<file path="src/rtl/commit_ctrl_pkg.sv">
// Shared types and constants for the retirement/commit slice.
// Physical register file geometry, the commit FSM state type and commit helpers.
package params;
  localparam int unsigned PHYSICAL_REG_FILE_LENGTH = 6;
endpackage

package rv32i_types;
  typedef enum logic [1:0] {
    IDLE    = 2'd0,
    FLUSH   = 2'd1,
    RESTORE = 2'd2
  } commit_state_t;
endpackage

package commit_ctrl_pkg;
  localparam int unsigned FLUSH_CNT_W = 4;

  // x0 is never renamed, so it neither writes the RRF nor frees a register
  function automatic logic need_rf(input logic regwrite, input logic [4:0] rd);
    return regwrite && (rd != 5'd0);
  endfunction
endpackage

</file>
<file path="src/rtl/commit_ctrl_if.sv">
// ROB-head, RRF and free-list signals seen by the commit controller.
interface commit_ctrl_if #(
  parameter int unsigned PRL = params::PHYSICAL_REG_FILE_LENGTH
);
  logic           rob_valid;
  logic           rob_regwrite;
  logic [4:0]     rob_rd_s;
  logic [PRL-1:0] rob_pd;
  logic           rob_flush;
  logic           rob_ready;
  logic           rrf_we;
  logic [4:0]     rrf_rd_s;
  logic [PRL-1:0] rrf_rd_v;
  logic [PRL-1:0] rrf_old_pd;
  logic           fl_full;
  logic           fl_push;
  logic [PRL-1:0] fl_push_pd;

  modport master (
    input  rob_valid, rob_regwrite, rob_rd_s, rob_pd, rob_flush, rrf_old_pd, fl_full,
    output rob_ready, rrf_we, rrf_rd_s, rrf_rd_v, fl_push, fl_push_pd
  );

  modport slave (
    output rob_valid, rob_regwrite, rob_rd_s, rob_pd, rob_flush, rrf_old_pd, fl_full,
    input  rob_ready, rrf_we, rrf_rd_s, rrf_rd_v, fl_push, fl_push_pd
  );
endinterface

</file>
<file path="src/rtl/commit_ctrl.sv">
// Retires one ROB head entry per cycle into the RRF and free list, and runs
// the flush/restore recovery sequence after a flushing entry retires.
module commit_ctrl
  import commit_ctrl_pkg::*;
  import rv32i_types::*;
#(
  parameter int unsigned FLUSH_CYCLES = 2,
  parameter int unsigned PRL          = params::PHYSICAL_REG_FILE_LENGTH
) (
  input  logic              clk,
  input  logic              rst,
  commit_ctrl_if.master     bus,
  output logic              flush_out,
  output logic              rat_restore,
  output logic [31:0]       commit_cnt
);

  commit_state_t          state_r, state_s;
  logic [FLUSH_CNT_W-1:0] cnt_r, cnt_s;
  logic [31:0]            commit_cnt_r;
  logic                   need_rf_s;
  logic                   commit_s;

  assign need_rf_s  = need_rf(bus.rob_regwrite, bus.rob_rd_s);
  assign commit_cnt = commit_cnt_r;

  // Next-state and retirement outputs; the commit path is zero-latency
  always_comb begin
    state_s         = state_r;
    cnt_s           = cnt_r;
    commit_s        = 1'b0;
    bus.rob_ready   = 1'b0;
    bus.rrf_we      = 1'b0;
    bus.rrf_rd_s    = bus.rob_rd_s;
    bus.rrf_rd_v    = bus.rob_pd;
    bus.fl_push     = 1'b0;
    bus.fl_push_pd  = bus.rrf_old_pd;
    flush_out       = 1'b0;
    rat_restore     = 1'b0;
    case (state_r)
      IDLE: begin
        bus.rob_ready = !(need_rf_s && bus.fl_full);
        commit_s      = bus.rob_valid && bus.rob_ready;
        if (commit_s) begin
          bus.rrf_we  = need_rf_s;
          bus.fl_push = need_rf_s;
          if (bus.rob_flush) begin
            state_s = FLUSH;
            cnt_s   = FLUSH_CNT_W'(FLUSH_CYCLES - 32'd1);
          end else begin
            state_s = IDLE;
          end
        end else begin
          state_s = IDLE;
        end
      end
      FLUSH: begin
        flush_out = 1'b1;
        if (cnt_r == {FLUSH_CNT_W{1'b0}}) begin
          state_s = RESTORE;
        end else begin
          cnt_s = cnt_r - FLUSH_CNT_W'(1);
        end
      end
      RESTORE: begin
        rat_restore = 1'b1;
        state_s     = IDLE;
      end
      default: begin
        state_s = IDLE;
        cnt_s   = {FLUSH_CNT_W{1'b0}};
      end
    endcase
  end

  // State, flush down-counter and retirement counter
  always_ff @(posedge clk) begin
    if (rst) begin
      state_r      <= IDLE;
      cnt_r        <= {FLUSH_CNT_W{1'b0}};
      commit_cnt_r <= 32'd0;
    end else begin
      state_r <= state_s;
      cnt_r   <= cnt_s;
      if (commit_s) begin
        commit_cnt_r <= commit_cnt_r + 32'd1;
      end else begin
        commit_cnt_r <= commit_cnt_r;
      end
    end
  end

endmodule

</file>
<file path="src/flat_wrapper.sv">
// flat-port wrapper written by rule: the top's interface ports become plain ports
module commit_ctrl_flat import commit_ctrl_pkg::*; import rv32i_types::*;
#(
  parameter int unsigned FLUSH_CYCLES = 2,
  parameter int unsigned PRL          = params::PHYSICAL_REG_FILE_LENGTH
)
  (clk, rst, flush_out, rat_restore, commit_cnt, bus_rob_valid, bus_rob_regwrite, bus_rob_rd_s, bus_rob_pd, bus_rob_flush, bus_rrf_old_pd, bus_fl_full, bus_rob_ready, bus_rrf_we, bus_rrf_rd_s, bus_rrf_rd_v, bus_fl_push, bus_fl_push_pd);
  commit_ctrl_if #(.PRL(PRL)) bus_i ();
  input  logic clk;
  input  logic rst;
  output logic flush_out;
  output logic rat_restore;
  output logic [31:0] commit_cnt;
  input wire logic [$bits(bus_i.rob_valid)-1:0] bus_rob_valid;
  input wire logic [$bits(bus_i.rob_regwrite)-1:0] bus_rob_regwrite;
  input wire logic [$bits(bus_i.rob_rd_s)-1:0] bus_rob_rd_s;
  input wire logic [$bits(bus_i.rob_pd)-1:0] bus_rob_pd;
  input wire logic [$bits(bus_i.rob_flush)-1:0] bus_rob_flush;
  input wire logic [$bits(bus_i.rrf_old_pd)-1:0] bus_rrf_old_pd;
  input wire logic [$bits(bus_i.fl_full)-1:0] bus_fl_full;
  output wire logic [$bits(bus_i.rob_ready)-1:0] bus_rob_ready;
  output wire logic [$bits(bus_i.rrf_we)-1:0] bus_rrf_we;
  output wire logic [$bits(bus_i.rrf_rd_s)-1:0] bus_rrf_rd_s;
  output wire logic [$bits(bus_i.rrf_rd_v)-1:0] bus_rrf_rd_v;
  output wire logic [$bits(bus_i.fl_push)-1:0] bus_fl_push;
  output wire logic [$bits(bus_i.fl_push_pd)-1:0] bus_fl_push_pd;
  assign bus_i.rob_valid = bus_rob_valid;
  assign bus_i.rob_regwrite = bus_rob_regwrite;
  assign bus_i.rob_rd_s = bus_rob_rd_s;
  assign bus_i.rob_pd = bus_rob_pd;
  assign bus_i.rob_flush = bus_rob_flush;
  assign bus_i.rrf_old_pd = bus_rrf_old_pd;
  assign bus_i.fl_full = bus_fl_full;
  assign bus_rob_ready = bus_i.rob_ready;
  assign bus_rrf_we = bus_i.rrf_we;
  assign bus_rrf_rd_s = bus_i.rrf_rd_s;
  assign bus_rrf_rd_v = bus_i.rrf_rd_v;
  assign bus_fl_push = bus_i.fl_push;
  assign bus_fl_push_pd = bus_i.fl_push_pd;
  commit_ctrl #(.FLUSH_CYCLES(FLUSH_CYCLES), .PRL(PRL)) u_core (.clk(clk), .rst(rst), .bus(bus_i), .flush_out(flush_out), .rat_restore(rat_restore), .commit_cnt(commit_cnt));
endmodule
</file>
<file path="config.mk">
export PLATFORM = asap7
export DESIGN_NAME = commit_ctrl_flat
export DESIGN_NICKNAME = d
export VERILOG_FILES = /design/src/rtl/commit_ctrl_pkg.sv /design/src/rtl/commit_ctrl_if.sv /design/src/rtl/commit_ctrl.sv /design/src/flat_wrapper.sv
export SDC_FILE = /design/constraint.sdc
export NUM_CORES = 1
export LEC_CHECK = 0
export ABC_AREA = 1
export BUFFER_PORTS_ARGS = -buffer_cell BUFx3_ASAP7_75t_R
export CAP_MARGIN = 30
export CORE_MARGIN = 1.2
export CORE_UTILIZATION = 50
export CORNER = WC
export CTS_CLUSTER_DIAMETER = 8
export CTS_CLUSTER_SIZE = 12
export DETAILED_ROUTE_END_ITERATION = 10
export PLACE_DENSITY = 0.76
export SYNTH_ARGS = -nofsm -noshare
export SYNTH_HDL_FRONTEND = slang
export SYNTH_SLANG_ARGS = --single-unit
</file>
<file path="constraint.sdc">
# times in ps, capacitances in fF
create_clock -name clk -period 365 [get_ports clk]
set_clock_uncertainty 5 [all_clocks]
set_input_delay 18.25 -clock clk [delete_from_list [all_inputs] [get_ports clk]]
set_output_delay 18.25 -clock clk [all_outputs]
set_load 0.5 [all_outputs]
</file>
# Word-level counts from Yosys, hierarchy flattened
# Index checks and enable logic that the tools add are counted.
[totals] ff_bits=38 input_bits=23 elab_cells=34
[op_classes] add_sub_neg=2 n_eq_ne=6 n_mux=14 n_bitwise=1 n_reduce_logical=8
[ops] operator="$add 32x1->32 const B" count=1
[ops] operator="$mux 4" count=3
[ops] operator="$pmux 4 s3" count=1
[ops] operator="$mux 1" count=8
[ops] operator="$reduce_bool 5->1" count=1
[ops] operator="$logic_not 4->1" count=1
[ops] operator="$ne 2x1->1 const B" count=2
[ops] operator="$ne 2x2->1 const B" count=2
[ops] operator="$pmux 2 s2" count=1
[ops] operator="$reduce_and 4->1" count=1
[ops] operator="$sub 4x1->4 const B" count=1
[ops] operator="$logic_and 1x1->1" count=3
[ops] operator="$eq 2x1->1 const B" count=1
[ops] operator="$eq 2x2->1 const B" count=1
[ops] operator="$logic_not 2->1" count=1
[ops] operator="$mux 2" count=1
[ops] operator="$logic_not 1->1" count=1
[ops] operator="$not 1->1" count=1

# Logic depth before layout (Yosys ltp)
# Gate-level depths: netlist (run 1).
[depth] word_depth=7 mapped_depth=9 depth_no_buf=9

# Least setup slack after synthesis (run 1)
# OpenSTA, ideal clock, no wires.
[synth_path] kind="flip-flop to flip-flop" from="reg u_core.commit_cnt_r[0], in the netlist u_core.commit_cnt[0]" to="reg u_core.commit_cnt_r[24], in the netlist u_core.commit_cnt[24]" setup_ps=30.0 t_arrival_ps=352.8 required_time_ps=330.0 slack_ps=-22.8 stages_incl_launch_ff=10 n_path_buf=0 synth_period_minus_slack_ps=387.8 path_cell_list="DFFHQNx1 NOR2x2 NAND2x2 NOR3x2 NAND2x2 INVx2 NAND2x1 NOR2x1 AND2x4 NOR2x2"
[synth_via] elab_chain_cells=1
[synth_rtl] item="from (decl)" line="commit_ctrl.sv:20" text="logic [31:0] commit_cnt_r;"
[synth_rtl] item="from (signal assigned)" line="commit_ctrl.sv:86" text="commit_cnt_r <= commit_cnt_r + 32'd1;"
[synth_rtl] item="from (signal assigned)" line="commit_ctrl.sv:88" text="commit_cnt_r <= commit_cnt_r;"
[synth_rtl] item="$add 32x1->32" line="commit_ctrl.sv:86"
# Every way passes these cells.
# A chain may end at the register's enable or synchronous reset.

# Worst setup path in the final report (run 1)
[layout_path] from="reg u_core.commit_cnt_r[10], in the netlist u_core.commit_cnt[10]" to="reg u_core.commit_cnt_r[30], in the netlist u_core.commit_cnt[30]"
# Same word-level chain as after synthesis.

==> results of run 1 <==
power breakdown:
| group | internal (mW) | switching, mW |
|---|---|---|
| clock network | 0.0259 | 0.0324 |
| registers | 0.0991 | 0.00147 |
| logic | 0.0172 | 0.0207 |
| total | 0.142 | 0.0546 |
synthesized netlist by cell type:
library cell	count
AND2x2	16
OAI21x1	15
NAND2x2	5
AND4x1	3
OR2x2	1
BUFx3	2
AND3x1	18
INVx1	40
DFFHQNx1	38
AND2x4	2
AO21x1	4
NOR2x2	7
NOR3x1	12
XOR2x2	8
NOR3x2	2
OR3x1	2
INVx2	7
BUFx2	22
NAND3x1	4
NAND2x1	41
BUFx6f	3
AOI211x1	1
NOR2x1	53
AOI21x1	22
OR4x1	1
OA21x2	16
flip-flops by register name, indices dropped and copies added, names as in the netlist:
name and count:
u_core.commit_cnt 32, u_core.cnt_r 4, u_core.state_r 2
critical path, stage by stage, from the launching register on:
cell and delay (ps):
DFFHQNx1 105, NOR2x1 32, NAND2x1 41, NOR3x2 36
BUFx3 39, NAND2x2 16, INVx1 20, AOI21x1 23
OAI21x1 20, AOI21x1 21
path summary, 6_finish.rpt:
path	depth (start not counted)	endpoint	slack (ps)	startpoint
setup reg to reg	9	u_core.commit_cnt[30]	-19	u_core.commit_cnt[10]
hold reg to reg	2	u_core.cnt_r[2]	99	u_core.cnt_r[2]
hold / removal	4	u_core.commit_cnt[18]	6	rst
setup / recovery	9	u_core.commit_cnt[30]	-19	u_core.commit_cnt[10]
area by class of cell:
| cell class | instances | area (um^2) | area share [%] |
|---|---|---|---|
| multi-input cells | 233 | 25.3 | 48.9 |
| flip-flops and latches | 38 | 11.1 | 21.4 |
| repair buffers | 126 | 10.6 | 20.5 |
| inverters | 47 | 2.16 | 4.16 |
| well taps | 64 | 1.87 | 3.60 |
| clock buffers | 8 | 0.758 | 1.46 |
stage by stage:
stage                     hold WS, ps  cell area [um^2]  util, %
final                            5.85              51.8     67.3
after global routing             2.05              51.8     67.3
after CTS                        3.67              51.1     66.3
after detailed placement         31.5              49.0     63.7
after global placement           31.5              49.0     63.7
after floorplan                  26.3              40.3        -
cells by family after synthesis:
group                     synth area share (%)
xor gates and xnor gates                  3.19
DFF                                       27.5
and+or+nand+nor                           42.4
buffers and inverters                     10.9
AOI/OAI and AO/OA                         16.1
repair_timing:
action / CTS / global route
endpoints found under the setup margin: 25 / 32
hold buffers: 5 / 0
pin swaps: 26 / 15
endpoints found under the hold margin: 16 / 0
setup buffers: 5 / 7
resized for setup: 14 / 8
layer usage:
layer  vias up  GRT usage [%]  part of all wire (%)
M4          47           3.81                    12
M2        1596           15.8                    37
M6           0         0.0505                     0
M7           -              0                     0
M3         128           16.6                    49
M1        1275              -                     -
M5           4           2.07                   3.2
==> metrics.txt, run 1 <==
status finished, violations left; failing checks setup timing; max-slew headroom at the worst pin 66.1%; crit path time final 384 ps; #FFs+latches synth 38; Residual DRC 0; Area contributors post-synth DFFHQNx1 (28%), NOR2x1 (12%), NAND2x1 (8.9%), AOI21x1 (6.4%), NOR3x1 (4.8%); CTS tree built; WL final 802 um; total gr overflow 0; clk sinks 38; length of routed M4 wiring 93 um; Synth top area share 27.5%; Worst setup SP type register; WL M3 389 um; cell area power density 3810 mW/mm^2; global placer's final weighted congestion 0.567; Initial Util 52.3%; most frequent cells in the layout BUFx3 (70), BUFx2 (56), NOR2x1 (51), INVx1 (40); post-route setup TNS -156 ps; clk slew on worst S/H paths 57 ps; Die Area 129 um^2; Core Rows 32; # placed instances 491; Avg Cell Area, Syn 0.117 um^2; core area 77.0 um^2; register area share after synthesis 27.5%; CTS max path bufs 2; total leakage power 756 nW; Total GRT Usage 7.91%; # setup viols final 18; final critical-path setup slack -19.0 ps; drt wl/cell 1.55 um; most common cell after layout, fill and taps aside BUFx3; pin count of the biggest net entering global routing 20; Crit path arrival time 434 ps; drt via density 5.91; antenna fix cells 0; Max VDD drop 1.27 mV; fin nets 474; unrepaired setup endpoints after global routing true; mapped cell area 40.3 um^2; Synth Warn # 1; chip width 11.4 um; H-Tree Depth 2; number of global-route vias before repair 3,024; Netlist cell types 26; Fmax 2.60 GHz; First-pass DRT Iterations 4; Post-DP HPWL 630 um; Final Hold Fails 0; Final Non-Filler Cells 516; CTS Buf Count 5; CP required 415 ps; CTS root buf BUFx2; ANT nets after route 0; M2 WL 293 um; Yosys top cell by area DFFHQNx1; final count of pins violating max slew 0; Area Overhead vs Synth 28.7%; Pwr Total 197 uW; Slew @ Worst Pin 108 ps; critical path peak fanout 4; max cap viols 0; 1st-iter DRT viols 33; first-pass GRT wire length 1.32 mm; crit path capture type register; Gate Count Post-Synth 345; Die Y-Extent 11.4 um; Crit Path Category register to register; fillcell total 414; pre-CTS setup slack -7.16 ps; input/output buffers 52; IO Pins 77; syn nets 368; worst-skew pair later-pin latency 81 ps; HP Class primary input to register; period utilisation layout 105%; fraction of layout cells with a size suffix above 1 45.1%; via count 3,050
No activity file was read; power rests on OpenSTA's default activity.
==> inputs of run 2 (changes only) <==
--- a/config.mk
+++ b/config.mk
@@ -5,16 +5,16 @@
 export SDC_FILE = /design/constraint.sdc
 export NUM_CORES = 1
 export LEC_CHECK = 0
-export ABC_AREA = 1
 export BUFFER_PORTS_ARGS = -buffer_cell BUFx3_ASAP7_75t_R
 export CAP_MARGIN = 30
 export CORE_MARGIN = 1.2
-export CORE_UTILIZATION = 50
+export CORE_UTILIZATION = 47
 export CORNER = WC
 export CTS_CLUSTER_DIAMETER = 8
 export CTS_CLUSTER_SIZE = 12
 export DETAILED_ROUTE_END_ITERATION = 10
-export PLACE_DENSITY = 0.76
+export PLACE_DENSITY = 0.75
+export SLEW_MARGIN = 20
 export SYNTH_ARGS = -nofsm -noshare
 export SYNTH_HDL_FRONTEND = slang
 export SYNTH_SLANG_ARGS = --single-unit
==> run 2 against run 1 <==
  * The flow still finishes with violations (setup timing)
  * Largest cell class unchanged
  * Area after synthesis fell by 24%
  * Die area fell by 16%
  * Final cell count fell by 18%
  * Hold slack improved by 8.7 ps
  * Largest power group unchanged
  * Synthesized cell count fell by 27%
  * Sequential share of layout area rose by 5.1 points
==> metrics.txt, run 2 <==
global placer's final weighted congestion 0.549; post-route setup TNS -1274 ps; failing checks setup timing; fin util 66.9%; Pwr Total 182 uW; input/output buffers 52; Core Rows 29; ANT nets after route 0; worst-skew pair later-pin latency 83 ps; Final Hold Fails 0; Fmax 2.35 GHz; Final Non-Filler Cells 423; fraction of layout cells with a size suffix above 1 49.6%; register area share after synthesis 36.4%; Die Area 109 um^2; drt wl/cell 1.58 um; pin count of the biggest net entering global routing 16; most common cell after layout, fill and taps aside BUFx2; CTS Buf Count 5; Area Overhead vs Synth 37.4%; Worst setup SP type register; final critical-path setup slack -60.0 ps; unrepaired setup endpoints after global routing true; max-slew headroom at the worst pin 45.8%; Reg area 11.1 um^2; HP Class primary input to register; total leakage power 635 nW; Finished Cell Area 41.8 um^2; drt via density 6.17; Slew @ Worst Pin 173 ps; CTS tree built; fin nets 387; total gr overflow 0; Initial Util 48.7%; antenna fix cells 0; critical path peak fanout 8; # placed instances 397; pre-CTS setup slack -50.9 ps; synth cell count leaders DFFHQNx1 (38), INVx1 (38), OR3x1 (30); Die Y-Extent 10.5 um; 1st-iter DRT viols 25; CTS max path bufs 2; Residual DRC 0; number of global-route vias before repair 2,525; final count of pins violating max slew 0; crit path capture type register; status finished, violations left; top_reg_cell synth DFFHQNx1; # setup viols final 31; Area contributors post-synth DFFHQNx1 (36%), OR3x1 (8.6%), BUFx2 (5.5%), INVx1 (5.5%), OAI21x1 (5.4%); mapped cell area 30.5 um^2; max cap viols 0; first-pass GRT wire length 1.08 mm; fillcell total 350; clk sinks 38; CTS root buf BUFx2; Yosys top cell by area DFFHQNx1; Avg Cell Area, Syn 0.120 um^2; WL final 667 um; core area 62.6 um^2; Post-DP HPWL 507 um; period utilisation layout 116%; placed cell areas 39.2 um^2; Multi-input gate area 16.0 um^2; flop-to-flop setup slack -60 ps; hold slack 14.5 ps; #FFs+latches synth 38; Synth Warn # 1; Gate Count Post-Synth 253; H-Tree Depth 2; crit path time final 425 ps; syn nets 276; Total GRT Usage 7.55%; via count 2,612; cell area power density 4360 mW/mm^2; clk slew on worst S/H paths 61 ps; chip width 10.5 um; CP required 420 ps; First-pass DRT Iterations 4; Netlist cell types 26; IO Pins 77; Crit path arrival time 480 ps; Synth top area share 36.4%; most frequent cells in the layout BUFx2 (71), BUFx3 (60), DFFHQNx1 (38), INVx1 (36), OR3x1 (30); Crit Path Category register to register; Synth async-reset ratio 0%; Largest register FFs 32; Max VDD drop 1.29 mV
[run 2: cell types whose count changed after synthesis, moves of 7 or more]
cell	previous run	this run
XOR2x2	8	0
OR3x1	2	30
OR5x1	0	8
INVx2	7	0
NOR3x1	12	0
NOR2x1	53	3
OR2x2	1	8
XNOR2x2	0	7
NAND2x1	41	11
NOR2x2	7	0
OA21x2	16	2
OR4x1	1	12
AOI21x1	22	9
[run 2: power by group]
| part | internal [mW] | total [mW] | switching (mW) | leakage, nW |
|---|---|---|---|---|
| Clock | 0.0299 | 0.0627 | 0.0328 | 14.3 |
| Sequential | 0.0977 | 0.0984 | 0.000593 | 95.8 |
| Combinational | 0.0116 | 0.0213 | 0.00924 | 525 |
| Total | 0.139 | 0.182 | 0.0426 | 635 |
[run 2: routing by layer]
layer,vias up,global-route usage (%),routed length [um]
M1,1058,-,-
M5,2,2.99,30
M7,-,0,0
M3,146,14.9,320
M4,47,4.24,76
M6,0,0,0
M2,1359,14.9,239
[run 2: what timing repair did]
item / CTS / global route
endpoints found under the hold margin: 10 / 0
setup buffers: 11 / 4
setup endpoints to repair: 28 / 35
resized for setup: 11 / 6
cloned: 1 / 0
pin swaps: 15 / 12
hold buffers: 3 / 0
[run 2: logic make-up after synthesis]
logic type	count (synthesis)	share of synthesized area [%]
compound gates	36	14.3
xor+xnor	10	5.41
buf+inv	64	11.9
flops	38	36.4
simple gates	105	32.0
[run 2: worst max-delay path: stages (launching register included)]
cell and delay (ps):
DFFHQNx1 94, OR4x1 70, AO211x2 49, OR5x2 113, OAI21x1 26, AND3x2 43
[run 2: worst paths after layout]
| kind | depth (start not counted) | end | startpoint |
|---|---|---|---|
| min reg2reg | 1 | u_core.cnt_r[3] | u_core.cnt_r[3] |
| max | 5 | u_core.commit_cnt[27] | u_core.commit_cnt[3] |
| max reg2reg | 5 | u_core.commit_cnt[27] | u_core.commit_cnt[3] |
| min | 4 | u_core.commit_cnt[24] | rst |
[run 2: area by class of cell]
cell class	count	share of cell area, %
multi-input combinational	152	38.3
tap	58	4.04
timing repair buffer	129	25.1
sequential	38	26.5
inverter	38	4.04
clock inverter	1	0.174
clock buffer	7	1.85
==> inputs of run 3 (changes only) <==
--- a/config.mk
+++ b/config.mk
@@ -14,6 +14,7 @@
 export CTS_CLUSTER_SIZE = 12
 export DETAILED_ROUTE_END_ITERATION = 10
 export PLACE_DENSITY = 0.75
+export SKIP_LAST_GASP = 1
 export SLEW_MARGIN = 20
 export SYNTH_ARGS = -nofsm -noshare
 export SYNTH_HDL_FRONTEND = slang
==> run 3 against run 2 <==
  * The run still ends with setup timing unresolved
  * Fmax increased by 0.22%
  * Sequential share of layout area decreased by 0.083 points
  * Critical path type unchanged
  * Final cell count increased by 0.47%
  * Clock power about the same
  * Largest cell class unchanged
  * Via count decreased by 0.88%
  * Non-clock buffer count increased by 2
  * Die area unchanged
  * Sequential cell count unchanged
  * Largest power group unchanged
  * Register-to-register slack about the same
  * Sequential power about the same
  * Global-route usage about the same
==> metrics.txt, run 3 (same netlist as run 2, synthesis figures left out) <==
status finished, violations left; failing checks setup timing; worst-skew pair later-pin latency 82 ps; period utilisation layout 116%; clk slew on worst S/H paths 60 ps; most frequent cells in the layout BUFx2 (74), BUFx3 (59), DFFHQNx1 (38), INVx1 (36), OR3x1 (30); IO Pins 77; Final Hold Fails 0; first-pass GRT wire length 1.08 mm; Worst setup SP type register; Crit Path Category register to register; Area Overhead vs Synth 37.8%; CTS max path bufs 2; CTS Buf Count 5; CTS tree built; Total GRT Usage 7.54%; antenna fix cells 0; unrepaired setup endpoints after global routing true; WL final 663 um; First-pass DRT Iterations 3; total gr overflow 0; Core Rows 29; cell area power density 4350 mW/mm^2; final critical-path setup slack -59.1 ps; fillcell total 349; Initial Util 48.7%; drt via density 6.09; CTS root buf BUFx2; fin util 67.1%; # setup viols final 30; fraction of layout cells with a size suffix above 1 49.9%; HP Class primary input to register; max cap viols 0; H-Tree Depth 2; Crit path arrival time 479 ps; total leakage power 638 nW; Post-DP HPWL 507 um; crit path capture type register; chip width 10.5 um; fin nets 389; Slew @ Worst Pin 176 ps; ANT nets after route 0; Max VDD drop 1.30 mV; most common cell after layout, fill and taps aside BUFx2; Die Y-Extent 10.5 um; max-slew headroom at the worst pin 44.9%; crit path time final 424 ps; CP required 420 ps; # placed instances 397; clk sinks 38; Largest register FFs 32; 1st-iter DRT viols 39; drt wl/cell 1.56 um; Final Non-Filler Cells 425; Fmax 2.36 GHz; number of global-route vias before repair 2,521; core area 62.6 um^2; pin count of the biggest net entering global routing 16; via count 2,589; critical path peak fanout 8; Die Area 109 um^2; global placer's final weighted congestion 0.549; input/output buffers 52; final count of pins violating max slew 0; Residual DRC 0
[run 3: changes by cell type in the layout (fill, tap and decap cells not counted)]
cell,change
BUFx3,-1
BUFx2,+3
[run 3: per-stage QoR]
stage	power [mW]	setup TNS (ps)	area, um^2	setup slack [ps]	hold WS, ps
after floorplan	0.115	-955	30.5	-61.2	49.6
after global placement	0.121	-761	39.2	-44.3	31.5
after detailed placement	0.121	-856	39.2	-50.9	31.5
after CTS	0.182	-1142	41.5	-53.3	12.7
after global routing	0.187	-1551	42.0	-68.4	13.5
final	0.183	-1241	42.0	-59.1	15.0
[run 3: metal layers]
layer  routed length (um)  vias up  global-route usage [%]  part of all wire [%]
M3                    318      125                    14.9                    48
M4                     71       45                    4.24                    11
M2                    243     1355                    14.8                    37
M1                      -     1062                       -                     -
M6                      0        0                       0                     0
M7                      0        -                       0                     0
M5                     29        2                    2.99                   4.4
[run 3: final cells by class]
class | count | area [um^2] | area share (%)
Timing Repair Buffer | 131 | 10.6 | 25.3
Inverter | 38 | 1.69 | 4.03
Multi-Input combinational cell | 152 | 16.0 | 38.2
Clock buffer | 7 | 0.773 | 1.84
Clock inverter | 1 | 0.0729 | 0.174
Tap cell | 58 | 1.69 | 4.03
Sequential cell | 38 | 11.1 | 26.4
[run 3: timing repair]
item                                    4_1_cts  5_1_grt
gates cloned                                  1        0
hold buffers                                  3        0
endpoints found under the setup margin       28       35
setup buffers                                11        6
resized for setup                             9        7
endpoints found under the hold margin        10        0
pin swaps                                    13       14
[run 3: final timing paths]
| kind | from | endpoint | slack, ps | cells past startpoint |
|---|---|---|---|---|
| worst min-delay path | rst | u_core.commit_cnt[24] | 15 | 4 |
| worst min register to register | u_core.cnt_r[3] | u_core.cnt_r[3] | 80 | 1 |
| worst max-delay path | u_core.commit_cnt[3] | u_core.commit_cnt[31] | -59 | 5 |
| worst max register to register | u_core.commit_cnt[3] | u_core.commit_cnt[31] | -59 | 5 |
[run 3: critical path, cell delays in order, from the launching register on]
cell and delay [ps]:
DFFHQNx1 93, OR4x1 70, AO211x2 49, OR5x2 113
OAI21x1 26, AND3x2 43
[run 3: report_power, final]
group	switching (mW)	internal [mW]	total, mW
clock network	0.0330	0.0299	0.0629
logic	0.00920	0.0116	0.0213
registers	0.000590	0.0977	0.0984
